File: src/rtl/mult_product_accumulator_if.sv
// Product-stream / result handshake bundle for the dot-product accumulator.
// The slave side is the accumulator; the master side feeds products and drains results.
interface mult_product_accumulator_if #(
  parameter int PROD_WIDTH = 20,
  parameter int ACC_WIDTH  = 32,
  parameter int VEC_LEN    = 16
);
  localparam int CNT_WIDTH = $clog2(VEC_LEN + 1);

  logic [PROD_WIDTH-1:0] prod_in;
  logic                  in_valid;
  logic                  in_last;
  logic                  in_ready;
  logic [ACC_WIDTH-1:0]  out_data;
  logic [CNT_WIDTH-1:0]  out_count;
  logic                  out_ovf;
  logic                  out_valid;
  logic                  out_ready;

  modport slave (
    input  prod_in, in_valid, in_last, out_ready,
    output in_ready, out_data, out_count, out_ovf, out_valid
  );

  modport master (
    output prod_in, in_valid, in_last, out_ready,
    input  in_ready, out_data, out_count, out_ovf, out_valid
  );
endinterface

File: src/rtl/mult_product_accumulator.sv
// Accumulates signed multiplier products into a dot-product result and
// presents it on a valid/ready port, with optional saturation on overflow.
module mult_product_accumulator #(
  parameter int PROD_WIDTH = 20,
  parameter int ACC_WIDTH  = 32,
  parameter int VEC_LEN    = 16,
  parameter bit SATURATE   = 1'b1
) (
  input  logic clk,
  input  logic rst,
  input  logic clr,
  mult_product_accumulator_if.slave io
);
  localparam int CNT_WIDTH = $clog2(VEC_LEN + 1);
  localparam int MSB = ACC_WIDTH - 1;
  localparam logic [ACC_WIDTH-1:0] ACC_MAX = {1'b0, {(ACC_WIDTH-1){1'b1}}};
  localparam logic [ACC_WIDTH-1:0] ACC_MIN = {1'b1, {(ACC_WIDTH-1){1'b0}}};

  typedef enum logic [1:0] {
    IDLE  = 2'd0,
    ACCUM = 2'd1,
    HOLD  = 2'd2
  } state_t;

  state_t state, state_nxt;

  logic signed [PROD_WIDTH-1:0] prod_s;
  logic signed [ACC_WIDTH-1:0]  sx;
  logic signed [ACC_WIDTH-1:0]  sum;
  logic signed [ACC_WIDTH-1:0]  add_res;
  logic signed [ACC_WIDTH-1:0]  acc;
  logic signed [ACC_WIDTH-1:0]  nxt_acc;
  logic [ACC_WIDTH-1:0]         res_data;
  logic [CNT_WIDTH-1:0]         cnt;
  logic [CNT_WIDTH-1:0]         nxt_cnt;
  logic [CNT_WIDTH-1:0]         res_cnt;
  logic                         ovf;
  logic                         add_ovf;
  logic                         nxt_ovf;
  logic                         res_ovf;
  logic                         accept;
  logic                         done;

  assign prod_s  = io.prod_in;
  assign sx      = ACC_WIDTH'(prod_s);
  assign sum     = acc + sx;
  assign add_ovf = (acc[MSB] == sx[MSB]) && (sum[MSB] != acc[MSB]);
  // Clamp toward the sign both operands share
  assign add_res = (add_ovf && SATURATE)
                 ? (acc[MSB] ? ACC_MIN : ACC_MAX)
                 : sum;

  assign io.in_ready  = (state != HOLD) && !rst;
  assign io.out_valid = (state == HOLD);
  assign io.out_data  = res_data;
  assign io.out_count = res_cnt;
  assign io.out_ovf   = res_ovf;

  assign accept = io.in_valid && io.in_ready;

  always_comb begin
    nxt_acc = sx;
    nxt_cnt = CNT_WIDTH'(1);
    nxt_ovf = 1'b0;
    if (state == ACCUM) begin
      nxt_acc = add_res;
      nxt_cnt = cnt + CNT_WIDTH'(1);
      nxt_ovf = ovf | add_ovf;
    end
  end

  assign done = io.in_last || (nxt_cnt == CNT_WIDTH'(VEC_LEN));

  always_ff @(posedge clk or posedge rst) begin
    if (rst) state <= IDLE;
    else     state <= state_nxt;
  end

  always_comb begin
    state_nxt = state;
    unique case (state)
      IDLE, ACCUM: if (accept) state_nxt = done ? HOLD : ACCUM;
      HOLD:        if (io.out_ready) state_nxt = IDLE;
      default:     state_nxt = IDLE;
    endcase
    if (clr) state_nxt = IDLE;
  end

  // Result registers load only on HOLD entry so they survive the next vector
  always_ff @(posedge clk or posedge rst) begin
    if (rst) begin
      acc      <= '0;
      cnt      <= '0;
      ovf      <= 1'b0;
      res_data <= '0;
      res_cnt  <= '0;
      res_ovf  <= 1'b0;
    end else if (clr) begin
      acc <= '0;
      cnt <= '0;
      ovf <= 1'b0;
    end else if (accept) begin
      acc <= nxt_acc;
      cnt <= nxt_cnt;
      ovf <= nxt_ovf;
      if (done) begin
        res_data <= nxt_acc;
        res_cnt  <= nxt_cnt;
        res_ovf  <= nxt_ovf;
      end
    end
  end
endmodule

File: src/flat_wrapper.sv
// flat-port wrapper written by rule: the top's interface ports become plain ports
module mult_product_accumulator_flat 
#(
  parameter int PROD_WIDTH = 20,
  parameter int ACC_WIDTH  = 32,
  parameter int VEC_LEN    = 16,
  parameter bit SATURATE   = 1'b1
)
  (clk, rst, clr, io_prod_in, io_in_valid, io_in_last, io_out_ready, io_in_ready, io_out_data, io_out_count, io_out_ovf, io_out_valid);
  mult_product_accumulator_if #(.PROD_WIDTH(PROD_WIDTH), .ACC_WIDTH(ACC_WIDTH), .VEC_LEN(VEC_LEN)) io_i ();
  input  logic clk;
  input  logic rst;
  input  logic clr;
  input wire logic [$bits(io_i.prod_in)-1:0] io_prod_in;
  input wire logic [$bits(io_i.in_valid)-1:0] io_in_valid;
  input wire logic [$bits(io_i.in_last)-1:0] io_in_last;
  input wire logic [$bits(io_i.out_ready)-1:0] io_out_ready;
  output wire logic [$bits(io_i.in_ready)-1:0] io_in_ready;
  output wire logic [$bits(io_i.out_data)-1:0] io_out_data;
  output wire logic [$bits(io_i.out_count)-1:0] io_out_count;
  output wire logic [$bits(io_i.out_ovf)-1:0] io_out_ovf;
  output wire logic [$bits(io_i.out_valid)-1:0] io_out_valid;
  assign io_i.prod_in = io_prod_in;
  assign io_i.in_valid = io_in_valid;
  assign io_i.in_last = io_in_last;
  assign io_i.out_ready = io_out_ready;
  assign io_in_ready = io_i.in_ready;
  assign io_out_data = io_i.out_data;
  assign io_out_count = io_i.out_count;
  assign io_out_ovf = io_i.out_ovf;
  assign io_out_valid = io_i.out_valid;
  mult_product_accumulator #(.PROD_WIDTH(PROD_WIDTH), .ACC_WIDTH(ACC_WIDTH), .VEC_LEN(VEC_LEN), .SATURATE(SATURATE)) u_core (.clk(clk), .rst(rst), .clr(clr), .io(io_i));
endmodule
File: config.mk
export PLATFORM = ihp-sg13g2
export DESIGN_NAME = mult_product_accumulator_flat
export DESIGN_NICKNAME = d
export VERILOG_FILES = /design/src/rtl/mult_product_accumulator_if.sv /design/src/rtl/mult_product_accumulator.sv /design/src/flat_wrapper.sv
export SDC_FILE = /design/constraint.sdc
export NUM_CORES = 1
export LEC_CHECK = 0
export BUFFER_PORTS_ARGS = -buffer_cell sg13g2_buf_2
export CELL_PAD_IN_SITES_DETAIL_PLACEMENT = 0
export CELL_PAD_IN_SITES_GLOBAL_PLACEMENT = 1
export CORE_MARGIN = 25
export CORE_UTILIZATION = 40
export DETAILED_ROUTE_END_ITERATION = 12
export MAX_ROUTING_LAYER = Metal4
export PLACE_DENSITY = 0.79
export SLEW_MARGIN = 40
export SYNTH_ARGS = -nofsm -noshare
export SYNTH_HDL_FRONTEND = slang
export SYNTH_SLANG_ARGS = --single-unit
export TNS_END_PERCENT = 50
File: constraint.sdc
create_clock -name clk -period 2.87 [get_ports clk]
set_clock_uncertainty 0.1 [all_clocks]
set_input_delay 0.574 -clock clk [delete_from_list [all_inputs] [get_ports clk]]
set_output_delay 0.574 -clock clk [all_outputs]
set_load 0.1 [all_outputs]
Word level (Yosys, flattened, before mapping). Cells that the tools add are included.

Bitwise logic cells: 2. Divide/modulo/power cells: 0. Eq/ne operators: 8. Multiplexer cells: 16. Magnitude comparators: 0. Reductions and logical operators: 10. Shift operators: 0. $mul: 0. $add $sub $neg: 2.

Operator list (number): 2-to-1 mux 32 bit (5); adder 32 x 20 -> 32 bit (1); 2-to-1 mux 5 bit (3); 2-to-1 mux 2 bit (4); adder 5 x 1 -> 5 bit, second input constant (1); == test 5 bit, second input constant (1); one-hot mux 2 bit (2 select lines) (1); logical AND 1 bit (3); 2-to-1 mux 1 bit (3); inequality test 3 x 2 -> 1 bit, second input constant (1); inequality test 3 bit, second input constant (1); AND reduction 3 bit (1); == test 2 x 1 -> 1 bit, second input constant (1); == test 2 bit, second input constant (1); logical NOT 2 bit (1); inequality test 2 bit, second input constant (1); AND reduction 2 bit (1); nonzero test 2 bit (1); OR reduction 2 bit (1); == test 1 bit (1); logical NOT 1 bit (1); logical OR 1 bit (1); inequality test 1 bit (1); NOT 1 bit (1); bitwise OR 1 bit (1).

Memory bits (read-only): 0. Memories: 0. Bits in latches: 0. Word-level logic and storage cells: 45. Flip-flop bits (word level): 78. Output and inout bits: 40. Input port bits: 26. Bits in writable memories: 0.

Depth between registers and ports, before layout. Gate-level depths: netlist (run 1).

Depth in word-level cells: 8. Mapped depth: 14. Depth with buffers taken out: 10.

Least setup slack after synthesis (run 1). OpenSTA, ideal clock, no wires.

Kind: register to register. Start point: register u_core.state[1]. End point: register u_core.res_data[14], in the netlist u_core.io.out_data[14]. Cell stages (with the launch flop): 10. Arrival time: 2.379 ns. Period minus slack after synthesis: 2.617 ns. Data required time: 2.632 ns. Buffers on the path: 2. Path slack: 0.253 ns. Library setup time: 0.138 ns. Path through: dfrbpq_1 > nor2b_1 > nor2_1 > nand2_1 > nor2_1 > nand2b_1 > buf_2 > buf_1 > nor2_1 > a221oi_1.

Elaborated cells on any way between the ends: 9. Classes of those cells: eq/ne (3); mux (2); reduce/logical (4).

RTL lines: start: declaration (RTL line mult_product_accumulator.sv:25) `state_t state, state_nxt;`; start signal: assignment (RTL line mult_product_accumulator.sv:76) `else state <= state_nxt;`; inequality test 2 bit (RTL line mult_product_accumulator.sv:53) `assign io.in_ready = (state != HOLD) && !rst;`; logical AND 1 bit (RTL line mult_product_accumulator.sv:53); net io_in_ready (RTL line flat_wrapper.sv:18) `output wire logic [$bits(io_i.in_ready)-1:0] io_in_ready;`; logical AND 1 bit (RTL line mult_product_accumulator.sv:59) `assign accept = io.in_valid && io.in_ready;`; AND reduction 3 bit (no source line); end signal: assignment (RTL line mult_product_accumulator.sv:107) `res_data <= nxt_acc;`; end: declaration (RTL line mult_product_accumulator.sv:33) `logic [ACC_WIDTH-1:0] res_data;`.

The timed path passes the listed nets, and every way through them passes these cells. A chain may end at the register's enable or synchronous reset.

Worst setup path after layout (run 1).
Start point: input port io_prod_in[13]. End point: register u_core.acc[24].

Cells in the longest elaborated chain, start to end: 7.

Ends and longest elaborated chain: start: declaration (RTL line flat_wrapper.sv:14) `input wire logic [$bits(io_i.prod_in)-1:0] io_prod_in;`; adder 32 x 20 -> 32 bit * (RTL line mult_product_accumulator.sv:46) `assign sum = acc + sx;`; inequality test 1 bit (RTL line mult_product_accumulator.sv:47) `assign add_ovf = (acc[MSB] == sx[MSB]) && (sum[MSB] != acc[MSB]);`; logical AND 1 bit (RTL line mult_product_accumulator.sv:47); 2-to-1 mux 32 bit * (RTL line mult_product_accumulator.sv:50) `? (acc[MSB] ? ACC_MIN : ACC_MAX)`; 2-to-1 mux 32 bit * (RTL line mult_product_accumulator.sv:65) `if (state == ACCUM) begin`; 2-to-1 mux 32 bit * (RTL line mult_product_accumulator.sv:102) `end else if (accept) begin`; 2-to-1 mux 32 bit * (RTL line mult_product_accumulator.sv:98) `end else if (clr) begin`; end signal: assignment (RTL line mult_product_accumulator.sv:103) `acc <= nxt_acc;`; end: declaration (RTL line mult_product_accumulator.sv:31) `logic signed [ACC_WIDTH-1:0] acc;`.

Mark *: on every way between the ends. The rest lies on a longest branch, timed or not. The select of a mux whose other input is x is not followed.

==> flow_metrics.tcl, run 1 <==
set metrics [dict create \
    status "finished, violations left" \
    failed_checks "fanout limit" \
    clock_tree.buffer_depth 2 \
    critical_path_cell_sequence "buf_2 -> buf_1 -> nand2_1 -> o21ai_1 -> a221oi_1 -> nor4_1 -> nor3_2 -> buf_1 -> a22oi_1 -> nand2b_2 -> and2_1 -> and2_2 -> a221oi_1" \
    report.final.setup_viol 0 \
    power_density_nw_per_um2 325.5 \
    reg2reg_from "u_core.acc[11]" \
    place.gp.congestion 0.6180 \
    yosysWarningCount 1 \
    timing.final.crit_period_ps 2502 \
    first_pass_iters 5 \
    dieArea_um2 43930 \
    hold_path_class "reg2reg" \
    kind_of_launch_point_of_the_worst_setup_path "input pin" \
    critical_path_depth 13 \
    antenna_cells_inserted 0 \
    relSlewSlack_pct 85.55 \
    timing.setup.tns_ps 0 \
    portbufs 65 \
    avg_wl_per_cell_um 29.26 \
    finish.net_count 848 \
    tightest_slew_ps 362.2 \
    post_synth_instance_area_um2 10190 \
    holdCritStartpoint "u_core.io.out_data[3]" \
    syn_avg_cell_area_um2 13.99 \
    totalPowerFinal_mw 3.737 \
    p_leak_nw 872.5 \
    required_time_of_the_critical_path_ps 2930 \
    globalRouteTotalUtil_pct 10.04 \
    setup_repair_after_global_routing_missed_its_margin "no" \
    first_global_vias 5599 \
    timing.final.crit_share_pct 87.16 \
    grt_first_pass_wirelength_um 37520 \
    critical_path.max_stage_delay_ps 280 \
    cts.repair_timing.setup_buffer_count 0 \
    crit_path_top_delay_cell "sg13g2_nor4_1" \
    fanout_violations 1 \
    dpl_cell_area_um2 10720 \
    initial_utilization_pct 41.37 \
    cts-root-buf "sg13g2_buf_8" \
    worstRegToRegCells 11 \
    floorplan.die.width_um 209.6 \
    io-pin-count 66 \
    path_class "in2reg" \
    sum_of_routed_wire_length_over_all_layers_um 24050 \
    syn-instance-count 728 \
    clock_transition_at_the_registers_of_the_reported_paths_ps 30 \
    core-area_um2 24620 \
    drt_first_iter_violations 438 \
    fp.dieH_um 209.6 \
    synth_top_area_share_pct 37.51 \
    place.detailed.hpwl_um 18890 \
    row_count 41 \
    number_of_maximum_capacitance_constraint_violations 0 \
    htree_num_levels 4 \
    slew_viol_final 0 \
    timing.hold.worst_path_depth 2 \
    dr_total_vias 5634 \
    worst-r2r-setup-slack_ps 500 \
    area_growth_syn_to_layout_pct 12.72 \
    timing.final.hold_violations 0 \
    synth_seq_area_share_pct 37.51 \
    fmax_mhz 399.8 \
    fin_worst_hold_slack_ps 180.4 \
    ys_ff_latch 78 \
    cts_tree "done" \
    tritoncts.num_buffers 17 \
    drc_errors 0 \
    r2r-end "u_core.acc[24]" \
    fin_util_pct 46.64 \
    ir_worst_vdd_mv 4.788 \
    timing.critical_path.fanout_max 8 \
    crit_arrival_ps 2560 \
    tapCellCount 0 \
    synth.net_count 754 \
    pin_count_of_the_biggest_net_entering_global_routing 17 \
    worst_setup_path_end_kind "flop" \
    synth.lib_cells_used.distinct 37 \
    viasPerCell 6.854 \
    hold_buffers 0 \
    post_synth_main_area_contributors "sg13g2_dfrbpq_1, sg13g2_o21ai_1, sg13g2_nand2_1" \
    clkSinkCount 78 \
    grt_remaining_overflow 0 \
    n_fill_cell 1528 \
    crit_buf_inv 3 \
    antenna_violations_before_repair 0 \
    clk_latency_ps 310 \
    route.antenna.remaining_nets 0 \
    post-synth-top-area-cell "sg13g2_dfrbpq_1" \
    whs_endpoint "u_core.io.out_data[3]" \
    critPathTopFamily "simple AND/OR/NAND/NOR gates" \
    share_of_cells_above_drive_strength_1_pct 11.80 \
    finalInstanceArea_um2 11480 \
    postCtsResizedCells 0 \
]
==> routing by layer <==
layer	wire length, µm	track usage [%]
Metal5	0	-
Metal4	971	0.3138
Metal3	11520	12.35
Metal2	11560	16.83
==> tightest hold or removal path: stages, from the launching register on <==
cell and delay [ps]:
sg13g2_dfrbpq_1 170, sg13g2_nand2_1 40, sg13g2_o21ai_1 40
==> cells in the final DEF (no fill, tap or decap), types with 2 or more instances in the layout <==
cell type / count
sg13g2_a21o_1: 34
sg13g2_a21oi_1: 55
sg13g2_a221oi_1: 34
sg13g2_a22oi_1: 17
sg13g2_and2_1: 14
sg13g2_and2_2: 2
sg13g2_and3_1: 6
sg13g2_and4_1: 2
sg13g2_buf_1: 73
sg13g2_buf_16: 16
sg13g2_buf_2: 70
sg13g2_dfrbpq_1: 78
sg13g2_inv_1: 21
sg13g2_mux2_1: 12
sg13g2_nand2_1: 72
sg13g2_nand2b_1: 11
sg13g2_nand3_1: 16
sg13g2_nand3b_1: 3
sg13g2_nand4_1: 8
sg13g2_nor2_1: 70
sg13g2_nor2b_1: 8
sg13g2_nor3_1: 24
sg13g2_nor3_2: 2
sg13g2_nor4_1: 12
sg13g2_o21ai_1: 96
sg13g2_or2_1: 20
sg13g2_or3_1: 2
sg13g2_xnor2_1: 21
sg13g2_xor2_1: 15
==> worst max path at each step <==
stage	startpoint	slack, ps	end
global route	io_prod_in[11]	170	u_core.io.out_data[28]
global placement	io_prod_in[13]	150	u_core.acc[24]
CTS	io_prod_in[13]	410	u_core.acc[24]
finish	io_prod_in[13]	370	u_core.acc[24]
detailed placement	io_prod_in[13]	140	u_core.acc[24]
floorplan	u_core.state[1]	250	u_core.io.out_data[14]
==> cells by family (layout without fill, tap and decap cells) <==
logic type | count (synthesis) | in the layout | synth area share (%)
compound gates | 237 | 237 | 24.48
xor+xnor | 36 | 36 | 5.129
flops | 78 | 78 | 37.51
simple gates | 277 | 277 | 23.47
buf+inv | 88 | 182 | 7.267
mux | 12 | 12 | 2.137
==> where the power goes <==
group | internal [mW] | switching, mW | total [mW]
clock | 0.836 | 0.358 | 1.20
sequential | 1.64 | 0.0633 | 1.70
combinational | 0.211 | 0.630 | 0.840
==> synth_stat cells <==
| cell | n |
|---|---|
| sg13g2_a21o_1 | 34 |
| sg13g2_a21oi_1 | 55 |
| sg13g2_a21oi_2 | 1 |
| sg13g2_a221oi_1 | 34 |
| sg13g2_a22oi_1 | 17 |
| sg13g2_and2_1 | 14 |
| sg13g2_and2_2 | 2 |
| sg13g2_and3_1 | 6 |
| sg13g2_and4_1 | 2 |
| sg13g2_buf_1 | 48 |
| sg13g2_buf_2 | 10 |
| sg13g2_buf_4 | 5 |
| sg13g2_buf_8 | 5 |
| sg13g2_dfrbpq_1 | 78 |
| sg13g2_inv_1 | 19 |
| sg13g2_inv_2 | 1 |
| sg13g2_mux2_1 | 12 |
| sg13g2_nand2_1 | 72 |
| sg13g2_nand2b_1 | 11 |
| sg13g2_nand2b_2 | 1 |
| sg13g2_nand3_1 | 16 |
| sg13g2_nand3b_1 | 3 |
| sg13g2_nand4_1 | 8 |
| sg13g2_nor2_1 | 70 |
| sg13g2_nor2_2 | 1 |
| sg13g2_nor2b_1 | 8 |
| sg13g2_nor3_1 | 24 |
| sg13g2_nor3_2 | 2 |
| sg13g2_nor4_1 | 12 |
| sg13g2_nor4_2 | 1 |
| sg13g2_o21ai_1 | 96 |
| sg13g2_or2_1 | 20 |
| sg13g2_or3_1 | 2 |
| sg13g2_or3_2 | 1 |
| sg13g2_or4_1 | 1 |
| sg13g2_xnor2_1 | 21 |
| sg13g2_xor2_1 | 15 |
==> registers in the layout, indices dropped and copies added (netlist names) <==
signal / cells
u_core.acc: 32
u_core.cnt: 5
u_core.io.out_count: 5
u_core.io.out_data: 32
u_core.io.out_ovf: 1
u_core.ovf: 1
u_core.state: 2
==> per-stage QoR <==
stage | cells | worst slack, ps
after floorplan | 728 | 253.1
after global placement | 803 | 152.8
after detailed placement | 803 | 137.0
after CTS | 822 | 409.9
after global routing | 822 | 170.5
final | 822 | 368.4
==> final cells by class <==
cell class / count / area [µm²] / share of cell area [%]
inverter: 20 / 110.7 / 0.9638
clock buffer: 17 / 749.3 / 6.526
sequential: 78 / 3821 / 33.28
clock inverter: 2 / 10.89 / 0.09480
multi-input combinational: 562 / 5626 / 49.00
timing repair buffer: 143 / 1165 / 10.14
Power figures use the tool's default switching activity.
==> run 2, diff against run 1 <==
--- a/config.mk
+++ b/config.mk
@@ -9,5 +9,6 @@
 export CELL_PAD_IN_SITES_DETAIL_PLACEMENT = 0
 export CELL_PAD_IN_SITES_GLOBAL_PLACEMENT = 1
-export CORE_MARGIN = 25
+export CORE_ASPECT_RATIO = 0.8
+export CORE_MARGIN = 17
 export CORE_UTILIZATION = 40
 export DETAILED_ROUTE_END_ITERATION = 12
--- a/constraint.sdc
+++ b/constraint.sdc
@@ -3,3 +3,3 @@
 set_input_delay 0.574 -clock clk [delete_from_list [all_inputs] [get_ports clk]]
 set_output_delay 0.574 -clock clk [all_outputs]
-set_load 0.1 [all_outputs]
+set_load 0.01 [all_outputs]
==> flow_metrics.tcl, run 2 (synthesis results as in run 1) <==
set metrics [dict create \
    clk_latency_ps 310 \
    multi_input_comb_area_um2 5626 \
    grt_remaining_overflow 0 \
    share_of_cells_above_drive_strength_1_pct 11.50 \
    tritoncts.num_buffers 17 \
    place.detailed.hpwl_um 18840 \
    report.final.setup_viol 0 \
    status "finished, violations left" \
    crit_path_top_delay_cell "sg13g2_and3_1" \
    area_growth_syn_to_layout_pct 12.96 \
    relSlewSlack_pct 83.16 \
    timing.final.hold_violations 0 \
    critPathTopFamily "compound AO/OA/AOI/OAI gates" \
    number_of_maximum_capacitance_constraint_violations 0 \
    finish.net_count 852 \
    timing.final.crit_period_ps 2575 \
    core-area_um2 24910 \
    portbufs 65 \
    crit_buf_inv 2 \
    globalRouteTotalUtil_pct 12.07 \
    fanout_violations 1 \
    first_global_vias 5661 \
    critical_path_cell_sequence "buf_2 -> and2_1 -> a221oi_1 -> o21ai_1 -> a21o_1 -> a221oi_1 -> and3_1 -> nor2_1 -> buf_1 -> a21o_1 -> a221oi_1 -> a21oi_1" \
    critical_path.max_stage_delay_ps 280 \
    pin_count_of_the_biggest_net_entering_global_routing 17 \
    worst_setup_path_end_kind "flop" \
    initial_utilization_pct 40.90 \
    slew_viol_final 0 \
    drt_first_iter_violations 445 \
    setup_repair_after_global_routing_missed_its_margin "no" \
    fp.dieH_um 176.7 \
    layout_commonest_cell "sg13g2_o21ai_1" \
    fmax_mhz 388.4 \
    cts_tree "done" \
    n_fill_cell 1520 \
    ir_worst_vdd_mv 9.656 \
    clock_transition_at_the_registers_of_the_reported_paths_ps 30 \
    timing.setup.tns_ps 0 \
    drc_errors 0 \
    cts.repair_timing.setup_buffer_count 0 \
    hold_path_class "reg2reg" \
    p_leak_nw 894.9 \
    crit_arrival_ps 2640 \
    layout.area.seq_um2 3821 \
    sum_of_routed_wire_length_over_all_layers_um 23790 \
    place.gp.congestion 0.6257 \
    power_density_nw_per_um2 295.9 \
    required_time_of_the_critical_path_ps 2930 \
    io-pin-count 66 \
    failed_checks "fanout limit" \
    fin_util_pct 46.21 \
    dr_total_vias 5686 \
    kind_of_launch_point_of_the_worst_setup_path "input pin" \
    clock_tree.buffer_depth 2 \
    antenna_violations_before_repair 0 \
    path_class "in2reg" \
    grt_first_pass_wirelength_um 37940 \
    dieArea_um2 37550 \
    avg_wl_per_cell_um 28.80 \
    totalPowerFinal_mw 3.405 \
    cts-root-buf "sg13g2_buf_8" \
    floorplan.die.width_um 212.4 \
    first_pass_iters 4 \
    hold_buffers 0 \
    tightest_slew_ps 422.3 \
    htree_num_levels 4 \
    viasPerCell 6.884 \
    postCtsResizedCells 0 \
    clkSinkCount 78 \
    timing.final.crit_share_pct 89.71 \
    route.antenna.remaining_nets 0 \
    tapCellCount 0 \
    timing.critical_path.fanout_max 7 \
    row_count 37 \
    antenna_cells_inserted 0 \
    worst_path_most_repeated_cell "sg13g2_a221oi_1" \
    layout_common_cells "sg13g2_o21ai_1, sg13g2_buf_1, sg13g2_dfrbpq_1" \
]
-- run 2: changes by cell type in the layout (fill, tap and decap cells not counted), sizes merged --
cell	previous run	this run
buf	160	164
-- run 2: per-stage QoR --
stage,hold slack (ps),instance area [µm²],std cells,worst slack [ps]
after detailed placement,175.1,10750,807,49.62
after global placement,171.6,10750,807,174.8
after global routing,196.8,11510,826,114.1
after CTS,186.1,11510,826,354.9
final,181.6,11510,826,295.4
after floorplan,163.2,10190,728,532.6
-- run 2: area by class of cell --
class	instances	area share (%)
Clock buffer	17	6.511
Timing Repair Buffer	147	10.34
Sequential cell	78	33.20
Multi-Input combinational cell	562	48.89
Inverter	20	0.9617
Clock inverter	2	0.09459
-- run 2: path summary, 6_finish.rpt --
kind	slack [ps]	start	endpoint	cells past startpoint
worst max-delay path	300	io_prod_in[0]	u_core.acc[9]	12
worst min-delay path	180	u_core.io.out_data[6]	u_core.io.out_data[6]	2
worst max register to register	440	u_core.acc[9]	u_core.acc[9]	12
worst min register to register	180	u_core.io.out_data[6]	u_core.io.out_data[6]	2
max in group asynchronous	1520	rst	u_core.io.out_data[1]	5
min in group asynchronous	510	rst	u_core.state[1]	2
-- run 2: worst register-to-register path, delay by kind of cell (launching register included) --
family / cells / stage delay [ps]
DFF: 1 / 260
AOI/OAI and AO/OA: 6 / 1080
and+or+nand+nor: 4 / 550
buffers and inverters: 2 / 310
-- run 2: per-layer routing --
metal / vias up / GRT usage (%) / part of all wire (%) / wire, µm
Metal5: - / - / 0 / 0
Metal4: 0 / 0.1897 / 4.7 / 1122
Metal3: 222 / 14.92 / 48 / 11420
Metal2: 2638 / 20.27 / 47 / 11250
Metal1: 2826 / - / - / -
-- run 2: power by group --
group	internal [mW]	switching (mW)
registers	1.64	0.0652
clock network	0.836	0.368
logic	0.208	0.289
==> run 3, diff against run 2 <==
Settings changed: CORE_UTILIZATION 40 to 47, PLACE_DENSITY 0.79 to 0.9.
==> flow_metrics.tcl, run 3 (synthesis results as in run 1) <==
set metrics [dict create \
    status "finished, violations left" \
    failed_checks "fanout limit" \
    p_clk_share_pct 35.3 \
    dr_total_vias 5759 \
    number_of_maximum_capacitance_constraint_violations 0 \
    grt_first_pass_wirelength_um 37200 \
    grt_remaining_overflow 0 \
    pin_count_of_the_biggest_net_entering_global_routing 17 \
    critical_path.max_stage_delay_ps 290 \
    timing.final.hold_violations 0 \
    io-pin-count 66 \
    share_of_cells_above_drive_strength_1_pct 11.84 \
    antenna_cells_inserted 0 \
    portbufs 65 \
    cts_tree "done" \
    hold_buffers 0 \
    tapCellCount 0 \
    instances_no_fill 819 \
    placed_cells 800 \
    place.gp.congestion 0.6221 \
    finish.net_count 845 \
    globalRouteTotalUtil_pct 13.19 \
    sum_of_routed_wire_length_over_all_layers_um 23210 \
    setup_repair_after_global_routing_missed_its_margin "no" \
    dieArea_um2 32910 \
    drc_errors 0 \
    power_density_nw_per_um2 296.8 \
    report.final.setup_viol 0 \
    totalPowerFinal_mw 3.405 \
    routedLengthmetal2_um 10930 \
    kind_of_launch_point_of_the_worst_setup_path "input pin" \
    place.detailed.hpwl_um 18110 \
    path_class "in2reg" \
    worst_setup_path_end_kind "flop" \
    slew_viol_final 0 \
    switch_share_pct 21.23 \
    fp.dieH_um 165.7 \
    timing.critical_path.fanout_max 7 \
    p_sw_uw 722.7 \
    initial_utilization_pct 48.29 \
    required_time_of_the_critical_path_ps 2910 \
    crit_path_top_delay_cell "sg13g2_nor4_1" \
    postCtsResizedCells 0 \
    ir_worst_vdd_mv 9.252 \
    fmax_mhz 396.0 \
    clk_latency_ps 310 \
    clock_transition_at_the_registers_of_the_reported_paths_ps 30 \
    relSlewSlack_pct 84.45 \
    clkSinkCount 78 \
    core-area_um2 21100 \
    avg_wl_per_cell_um 28.34 \
    p_leak_nw 671.5 \
    area_growth_syn_to_layout_pct 12.61 \
    layout_common_cells "sg13g2_o21ai_1, sg13g2_dfrbpq_1, sg13g2_nand2_1" \
    fin_worst_hold_slack_ps 183.2 \
    timing.final.crit_period_ps 2526 \
    first_pass_iters 5 \
    crit_arrival_ps 2570 \
    floorplan.die.width_um 198.6 \
    share_seq_of_total_power_pct 50.1 \
    htree_num_levels 4 \
    row_count 34 \
    antenna_violations_before_repair 0 \
    route.antenna.remaining_nets 0 \
    clock_tree.buffer_depth 2 \
    viasPerCell 7.032 \
    drt_first_iter_violations 487 \
    hold_path_class "reg2reg" \
    power_report.internal_total_mw 2.682 \
    tightest_slew_ps 389.9 \
    wl_metal3_um 11240 \
    timing.final.crit_share_pct 88.00 \
    tritoncts.num_buffers 17 \
    first_global_vias 5699 \
    timing.setup.tns_ps 0 \
    critical_path_cell_sequence "buf_2 -> xnor2_1 -> nor3_2 -> a221oi_1 -> nor4_1 -> nor3_2 -> buf_1 -> a22oi_1 -> nand2b_2 -> and2_1 -> and2_2 -> a221oi_1" \
    p_comb_share_pct 14.6 \
    fanout_violations 1 \
    layout_commonest_cell "sg13g2_o21ai_1" \
    cts.repair_timing.setup_buffer_count 0 \
    metal4RoutedLength_um 1040 \
    cts-root-buf "sg13g2_buf_8" \
]
[run 3: cell types whose count changed in the layout (fill, tap and decap cells not counted), sizes merged]
| cell | previous run | this run |
|---|---|---|
| buf | 164 | 157 |
[run 3: layout make-up]
type	instances	area [µm²]
fillers	1162	9625
multi-input cells	562	5626
flip-flops and latches	78	3821
repair buffers	140	1154
clock buffers	17	749.3
inverters	20	110.7
clock inverters	2	10.89
[run 3: path summary, 6_finish.rpt]
check	start	endpoint	slack, ps	depth (start not counted)
max reg2reg	u_core.acc[9]	u_core.acc[24]	420	11
max in group asynchronous	rst	u_core.io.out_data[14]	1500	4
min in group asynchronous	rst	u_core.state[1]	580	2
min reg2reg	u_core.io.out_data[12]	u_core.io.out_data[12]	180	2
max	io_prod_in[11]	u_core.acc[24]	340	12
min	u_core.io.out_data[12]	u_core.io.out_data[12]	180	2
[run 3: through the flow]
stage	area [µm²]	utilization [%]	worst slack [ps]
after CTS	11470	54.38	406.5
final	11470	54.38	344.4
after floorplan	10190	-	532.6
after global routing	11470	54.38	182.1
after detailed placement	10710	50.77	117.2
after global placement	10710	50.77	156.7
[run 3: worst max-delay path: cells and delay by family]
family                    cells  cell delay, ps
AOI/OAI and AO/OA             3             630
xor gates and xnor gates      1             140
and+or+nand+nor               6             970
buffers and inverters         2             250
[run 3: power groups by stage]
stage / Sequential, mW / Clock (mW) / Combinational (mW)
floorplan: 1.71 / 0 / 0.311
global placement: 1.71 / 0 / 0.484
detailed placement: 1.72 / 0 / 0.494
CTS: 1.70 / 1.22 / 0.496
global route: 1.72 / 1.27 / 0.554
finish: 1.70 / 1.20 / 0.497
[run 3: layer usage]
layer	vias to the layer above	GRT usage (%)	share of wire, %
Metal2	2726	21.90	47
Metal3	221	16.74	48
Metal1	2812	-	-
Metal4	0	0.01317	4.5
Metal5	-	-	0
